File: config.mk
export PLATFORM = ihp-sg13g2
export DESIGN_NAME = mcs6530_bus_master
export DESIGN_NICKNAME = d
export VERILOG_FILES = /design/src/rtl/mcs6530_pkg.sv /design/src/rtl/mcs6530_bus_master.sv
export SDC_FILE = /design/constraint.sdc
export NUM_CORES = 1
export LEC_CHECK = 0
export BUFFER_PORTS_ARGS = -buffer_cell sg13g2_buf_2
export CAP_MARGIN = 20
export CORE_MARGIN = 20
export CORE_UTILIZATION = 39
export CTS_CLUSTER_SIZE = 8
export DETAILED_ROUTE_END_ITERATION = 8
export GPL_ROUTABILITY_DRIVEN = 0
export GPL_TIMING_DRIVEN = 0
export PLACE_DENSITY_LB_ADDON = 0.15
export SLEW_MARGIN = 0
export SYNTH_ARGS = -nofsm -noshare
export SYNTH_HDL_FRONTEND = slang
export SYNTH_SLANG_ARGS = --single-unit
File: constraint.sdc
create_clock -name phi2 -period 2.1 [get_ports phi2]
set_input_delay 0.105 -clock phi2 [delete_from_list [all_inputs] [get_ports phi2]]
set_output_delay 0.105 -clock phi2 [all_outputs]
set_load 0.05 [all_outputs]
File: src/rtl/mcs6530_pkg.sv
// Shared types and constants for the mcs6530 RRIOT bus master.
package mcs6530_pkg;

  localparam int unsigned ADDR_W = 10;
  localparam int unsigned DATA_W = 8;
  localparam int unsigned CNT_W  = 3;

  localparam logic [ADDR_W-1:0] IDLE_ADDR    = 10'h000;
  localparam logic [DATA_W-1:0] DEF_ERR_DATA = 8'hFF;

  typedef enum logic [2:0] {
    IDLE,
    SETUP,
    ACCESS,
    WAIT,
    RESP
  } bus_state_t;

  // One upstream request as presented on the req_* channel
  typedef struct packed {
    logic              we;
    logic [ADDR_W-1:0] addr;
    logic              rs0;
    logic [DATA_W-1:0] wdata;
  } bus_req_t;

  // Read latency is only meaningful in 1..7 (3-bit down-counter)
  function automatic int unsigned clamp_rd_lat(input int lat);
    if (lat < 1) return 1;
    if (lat > 7) return 7;
    return unsigned'(lat);
  endfunction

endpackage

File: src/rtl/mcs6530_bus_master.sv
// Sequences single read/write requests into 6502-style phi2 bus cycles
// toward an mcs6530 RRIOT and returns read data on a response channel.
module mcs6530_bus_master
  import mcs6530_pkg::*;
#(
  parameter int                RD_LAT   = 1,
  parameter logic [DATA_W-1:0] ERR_DATA = DEF_ERR_DATA
) (
  input  logic              phi2,
  input  logic              rst_n,
  input  logic              req_valid,
  output logic              req_ready,
  input  logic              req_we,
  input  logic [ADDR_W-1:0] req_addr,
  input  logic              req_rs0,
  input  logic [DATA_W-1:0] req_wdata,
  output logic              rsp_valid,
  input  logic              rsp_ready,
  output logic [DATA_W-1:0] rsp_rdata,
  output logic              rsp_err,
  output logic [ADDR_W-1:0] bus_addr,
  output logic              bus_r_w,
  output logic              bus_cs1,
  output logic              bus_rs0,
  output logic [DATA_W-1:0] bus_di,
  input  logic [DATA_W-1:0] bus_do,
  input  logic              bus_oe
);

  localparam int unsigned       RD_LAT_C = clamp_rd_lat(RD_LAT);
  localparam logic [CNT_W-1:0]  CNT_LOAD = CNT_W'(RD_LAT_C - 1);

  bus_state_t        state_q, state_d;
  logic              we_q, we_d;
  logic [CNT_W-1:0]  cnt_q, cnt_d;

  logic              req_ready_d;
  logic              rsp_valid_d;
  logic [DATA_W-1:0] rsp_rdata_d;
  logic              rsp_err_d;
  logic [ADDR_W-1:0] bus_addr_d;
  logic              bus_r_w_d;
  logic              bus_cs1_d;
  logic              bus_rs0_d;
  logic [DATA_W-1:0] bus_di_d;

  bus_req_t          req_in;

  assign req_in = '{we: req_we, addr: req_addr, rs0: req_rs0, wdata: req_wdata};

  // State and registered outputs; reset forces the bus idle immediately
  always_ff @(posedge phi2 or negedge rst_n) begin
    if (!rst_n) begin
      state_q   <= IDLE;
      we_q      <= 1'b0;
      cnt_q     <= '0;
      req_ready <= 1'b1;
      rsp_valid <= 1'b0;
      rsp_rdata <= '0;
      rsp_err   <= 1'b0;
      bus_addr  <= IDLE_ADDR;
      bus_r_w   <= 1'b1;
      bus_cs1   <= 1'b0;
      bus_rs0   <= 1'b0;
      bus_di    <= '0;
    end else begin
      state_q   <= state_d;
      we_q      <= we_d;
      cnt_q     <= cnt_d;
      req_ready <= req_ready_d;
      rsp_valid <= rsp_valid_d;
      rsp_rdata <= rsp_rdata_d;
      rsp_err   <= rsp_err_d;
      bus_addr  <= bus_addr_d;
      bus_r_w   <= bus_r_w_d;
      bus_cs1   <= bus_cs1_d;
      bus_rs0   <= bus_rs0_d;
      bus_di    <= bus_di_d;
    end
  end

  // Next-state and next-output logic; everything holds unless a state changes it
  always_comb begin
    state_d     = state_q;
    we_d        = we_q;
    cnt_d       = cnt_q;
    req_ready_d = req_ready;
    rsp_valid_d = rsp_valid;
    rsp_rdata_d = rsp_rdata;
    rsp_err_d   = rsp_err;
    bus_addr_d  = bus_addr;
    bus_r_w_d   = bus_r_w;
    bus_cs1_d   = bus_cs1;
    bus_rs0_d   = bus_rs0;
    bus_di_d    = bus_di;

    case (state_q)
      IDLE: begin
        if (req_valid) begin
          we_d        = req_in.we;
          bus_addr_d  = req_in.addr;
          bus_rs0_d   = req_in.rs0;
          bus_cs1_d   = 1'b1;
          bus_r_w_d   = !req_in.we;
          bus_di_d    = req_in.we ? req_in.wdata : '0;
          req_ready_d = 1'b0;
          state_d     = SETUP;
        end
      end

      SETUP: begin
        state_d = ACCESS;
      end

      ACCESS: begin
        if (we_q) begin
          bus_r_w_d   = 1'b1;
          bus_cs1_d   = 1'b0;
          rsp_valid_d = 1'b1;
          rsp_rdata_d = '0;
          rsp_err_d   = 1'b0;
          state_d     = RESP;
        end else begin
          cnt_d   = CNT_LOAD;
          state_d = WAIT;
        end
      end

      WAIT: begin
        if (cnt_q == '0) begin
          rsp_rdata_d = bus_oe ? bus_do : ERR_DATA;
          rsp_err_d   = !bus_oe;
          rsp_valid_d = 1'b1;
          bus_cs1_d   = 1'b0;
          state_d     = RESP;
        end else begin
          cnt_d = cnt_q - CNT_W'(1);
        end
      end

      RESP: begin
        if (rsp_ready) begin
          rsp_valid_d = 1'b0;
          req_ready_d = 1'b1;
          state_d     = IDLE;
        end
      end

      default: begin
        state_d = IDLE;
      end
    endcase
  end

endmodule

# Yosys cells after proc, flatten, opt, wreduce, memory -nomap -nowiden
# Cells that the tools add are included.
[totals]
ff_bits = 39
inputBits = 33
[op_classes]
n_addsub = 1
n_eq_ne = 10
n_mux = 28
reduce_logical = 17
[ops]
columns = ["operator", "count"]
rows = [
  ["2-to-1 mux 8 bit", 4],
  ["2-to-1 mux 3 bit", 6],
  ["one-hot mux 8 bit (2 select lines)", 1],
  ["one-hot mux 3 bit (5 select lines)", 1],
  ["AND reduction 3 bit", 5],
  ["!= test 2 bit, second input constant", 6],
  ["2-to-1 mux 1 bit", 10],
  ["AND reduction 4 bit", 2],
  ["equality test 3 x 2 -> 1 bit, second input constant", 2],
  ["zero test 3 bit", 2],
  ["one-hot mux 1 bit (2 select lines)", 3],
  ["one-hot mux 1 bit (3 select lines)", 2],
  ["one-hot mux 3 bit (2 select lines)", 1],
  ["nonzero test 2 bit", 3],
  ["nonzero test 3 bit", 2],
  ["equality test 3 x 1 -> 1 bit, second input constant", 1],
  ["equality test 3 bit, second input constant", 1],
  ["subtractor 3 x 1 -> 3 bit, second input constant", 1],
  ["zero test 1 bit", 2],
  ["AND reduction 2 bit", 1],
]

# Logic depth before layout (Yosys ltp)
[depth]
depth_word = 3
mapped_depth = 6
mapped_depth_nobuf = 3

# Least setup slack after synthesis
# OpenSTA, ideal clock, no wires.
[synth_timing]
kind = "flip-flop to flip-flop"
startpoint = "register state_q[1]"
endpoint = "register cnt_q[0]"
setup_time_ns = 0.119
t_arrival_ns = 0.729
t_required_ns = 1.981
setup_slack_ns = 1.252
stages_incl_launch_ff = 5
n_path_buf = 1
period_less_slack_ns = 0.848
path_cell_list = "dfrbpq_1 nor2b_2 buf_2 nand2b_1 a21o_1"
[synth_between]
elab_chain_len = 3
[synth_lines]
columns = ["element", "line_no", "text"]
rows = [
  ["start: declaration", "mcs6530_bus_master.sv:33", "bus_state_t state_q, state_d;"],
  ["start signal: assignment", "mcs6530_bus_master.sv:67", "state_q <= state_d;"],
  ["equality test 3 x 2 -> 1 bit", "mcs6530_bus_master.sv:97", "case (state_q)"],
  ["!= test 2 bit (no source line) / nonzero test 2 bit (equally long branches)", "-", ""],
  ["AND reduction 3 bit (no source line)", "-", ""],
  ["end signal: assignment", "mcs6530_bus_master.sv:69", "cnt_q <= cnt_d;"],
  ["end: declaration", "mcs6530_bus_master.sv:35", "logic [CNT_W-1:0] cnt_q, cnt_d;"],
]
# Parallel ways exist; a longest one is shown, timed or not.
# A chain may end at the register's enable or synchronous reset.

# Worst setup path after layout
[layout_timing]
startpoint = "register state_q[0]"
endpoint = "register rsp_rdata[4]"
[layout_between]
elab_chain_len = 3
[layout_lines]
columns = ["element", "line_no", "text"]
rows = [
  ["equality test 3 x 2 -> 1 bit", "mcs6530_bus_master.sv:97", ""],
  ["!= test 2 bit (no source line) / nonzero test 2 bit (equally long branches)", "-", ""],
  ["AND reduction 3 bit (no source line)", "-", ""],
  ["end signal: assignment", "mcs6530_bus_master.sv:72", "rsp_rdata <= rsp_rdata_d;"],
  ["end: declaration", "mcs6530_bus_master.sv:19", "output logic [DATA_W-1:0] rsp_rdata,"],
]
# Parallel ways exist; a longest one is shown, timed or not.

==> results.py <==
metrics = {
    "synthesis": {
        "synth_fp_nets": 189,
        "yosys_register_bits": 39,
        "synth_xor_area_share_pct": 0,
        "synth_comb_area_leader": "multiplexers",
        "synth_warnings": 1,
        "synth_mux_area_share_pct": 16.03,
        "synth-compound-area-share_pct": 7.682,
        "syn-cell-area_um2": 3282,
        "synth_top_area_cell": "dfrbpq_1",
        "avgSynthCellArea_um2": 21.04,
        "yosysTopAreaCellShare_pct": 58.21,
        "synthSimpleGateAreaFrac_pct": 11.61,
        "ys_seq_area_share_pct": 58.21,
        "synthTopCellsByArea": "dfrbpq_1 (58%), mux2_1 (16%), a21oi_1 (3.0%)",
        "synth.distinct_cells": 23,
        "synthCells": 156,
    },
    "sta": {
        "setup_viol": 0,
        "finalCritPeriodShare_pct": 62.99,
        "whs_ns": 0.07500,
        "finalCriticalPeriod_ns": 1.323,
        "max_freq_mhz": 755.9,
        "hold_violations": 0,
        "slew_violations": 0,
        "drv_fanout": 0,
        "rsz0062_at_grt": "false",
        "tightest_slew_ns": 0.2456,
        "slew_headroom_pct": 90.21,
        "setup-tns-final_ns": 0,
        "fin_skew_ns": 0.003491,
    },
    "floorplanning": {
        "fp.dieH_um": 131.7,
        "tapCellCount": 0,
        "die_x_um": 131.7,
        "start_util_pct": 41.40,
        "rows": 23,
        "dieArea_um2": 17360,
        "core-area_um2": 7929,
        "ios": 65,
    },
    "final_layout": {
        "diodes": 0,
        "layout_common_cells": "buf_2 (63), dfrbpq_1 (39), mux2_1 (29), buf_1 (17), inv_1 (16)",
        "drive_gt1_share_pct": 33.47,
        "syn2layout_area_growth_pct": 24.38,
        "final_cells": 242,
        "nNetsFinal": 276,
        "fin_area_um2": 4082,
        "final_common_cell": "buf_2",
    },
    "worst_setup_path": {
        "crit_path_start_kind": "flop",
        "cp.depth": 7,
        "r2r_cells": 7,
        "path_class": "flop to flop",
        "cpLargestDelayFamily": "buffers and inverters",
        "reg2reg_from": "state_q[0]",
        "cp_slowest_cell": "nor2b_2",
        "cp-end-kind": "flop",
        "r2r_end": "rsp_rdata[4]",
        "arrival_ns": 1.43,
        "r2r_setup_slack_ns": 0.78,
        "slowest_delay_ns": 0.22,
        "required_ns": 2.21,
        "crit_chain": "buf_8, buf_1, nor2b_2, nand3_1, buf_4, buf_1, mux2_1",
        "crit_top_cell": "buf_1",
        "path_max_fanout": 8,
        "cp-startpoint": "state_q[0]",
        "critPathBufInv": 4,
    },
    "power_and_ir_drop": {
        "clkPwrFrac_pct": 10.0,
        "switching_share_pct": 33.36,
        "powerDensity_nw_per_um2": 783.2,
        "intPower_mw": 2.130,
        "leakage_nw": 265.8,
        "peakVddDrop_mv": 5.198,
        "pwr-share-seq_pct": 48.5,
        "fin_total_pwr_mw": 3.197,
        "combinationalPowerShare_pct": 41.5,
        "p_switching_mw": 1.067,
    },
    "clocking": {
        "cts_hold_buffers": 0,
        "cts_sinks": 39,
        "clockBufferDepth": 2,
        "cts_setup_buffers": 0,
        "cts_resized": 0,
        "clock_latency_ns": 0.22,
        "tritoncts": "built",
        "clk_pin_slew_worst_paths_ns": 0.04,
        "clockRootBuffer": "buf_4",
        "ctsHtreeMaxLevel": 3,
        "cts_buffers": 9,
    },
    "routing": {
        "first_pass_iters": 4,
        "vias": 1293,
        "antenna_left": 0,
        "routed_wl_um": 6379,
        "first_iter_violations": 89,
        "drt-vias-per-instance": 5.343,
        "drc": 0,
        "post_drt_wl_per_cell_um": 26.36,
    },
    "hold_path": {
        "min_to": "bus_addr[8]",
        "worstHoldPathCells": 2,
        "min-delay-start": "req_addr[8]",
        "worstHoldPathType": "input pin to flop",
    },
    "placed_design": {
        "placed_cells": 232,
        "port_buffers": 62,
        "hpwlAfterDp_um": 5006,
        "placed_area_um2": 3946,
    },
    "global_route": {
        "grt_pass1_wl_um": 9792,
        "grt_pass1_vias": 1445,
        "grt_max_degree": 9,
        "grt_overflow": 0,
        "grt_usage_pct": 5.301,
        "grt_antenna_before_repair": 0,
    },
    "run": {
        "drv_cap": 0,
    },
    "run_status": {
        "status": "complete, no violations",
    },
}
==> cells by family (layout without fill, tap and decap cells) <==
group | after synthesis | count (layout)
flip-flops | 39 | 39
AO/OA/AOI/OAI | 25 | 25
buffers and inverters | 24 | 110
multiplexers | 29 | 29
AND/OR/NAND/NOR | 39 | 39
==> metrics by stage <==
step | setup WS, ns | utilization, %
after CTS | 0.7412 | 51.49
after global placement | 1.106 | 48.49
after floorplan | 1.252 | -
after global routing | 0.6600 | 51.49
after detailed placement | 0.7641 | 49.77
final | 0.7772 | 51.49
==> cell usage after synthesis (all sizes together) <==
cell type / number
a221oi: 2
nand4: 2
nand3b: 4
a21oi: 11
and2: 10
a21o: 3
o21ai: 7
nand3: 3
nor2: 3
nor4: 1
nor2b: 4
buf: 9
nand2b: 11
mux2: 29
nand2: 1
inv: 15
dfrbpq: 39
a22oi: 2
==> routing by layer <==
metal | GRT usage, % | share of wire [%] | wire [um]
Metal2 | 12.96 | 50 | 3214
Metal4 | 0 | 0.39 | 25
Metal3 | 8.749 | 49 | 3139
Metal5 | 0 | 0 | 0
==> state kept, by name, indices dropped and copies added (netlist names), 3 cells and up <==
signal,cells
rsp_rdata,8
state_q,3
bus_addr,10
bus_di,8
cnt_q,3
==> area by class of cell <==
type,count,area [um2]
plain buffers,9,130.6
clock buffers,9,130.6
clock inverters,1,5.443
fillers,450,3847
inverters,15,81.65
multi-input cells,93,1159
flip-flops and latches,39,1911
repair buffers,76,664.1
==> how the worst max path moves through the flow <==
stage,end,slack [ns]
6_report,rsp_rdata[4],0.78
5_1_grt,rsp_rdata[4],0.66
4_1_cts,rsp_rdata[7],0.74
3_5_place_dp,rsp_rdata[6],0.76
3_3_place_gp,cnt_q[0],1.11
2_1_floorplan,cnt_q[0],1.25
==> power groups by stage <==
stage	logic, mW	registers (mW)	clock network, mW
CTS	1.36	1.55	0.332
floorplan	0.531	1.99	0
detailed placement	1.35	1.56	0
finish	1.33	1.55	0.321
global placement	1.32	1.56	0
global route	1.42	1.58	0.358
Note: power is estimated with default switching activity, not from simulation.
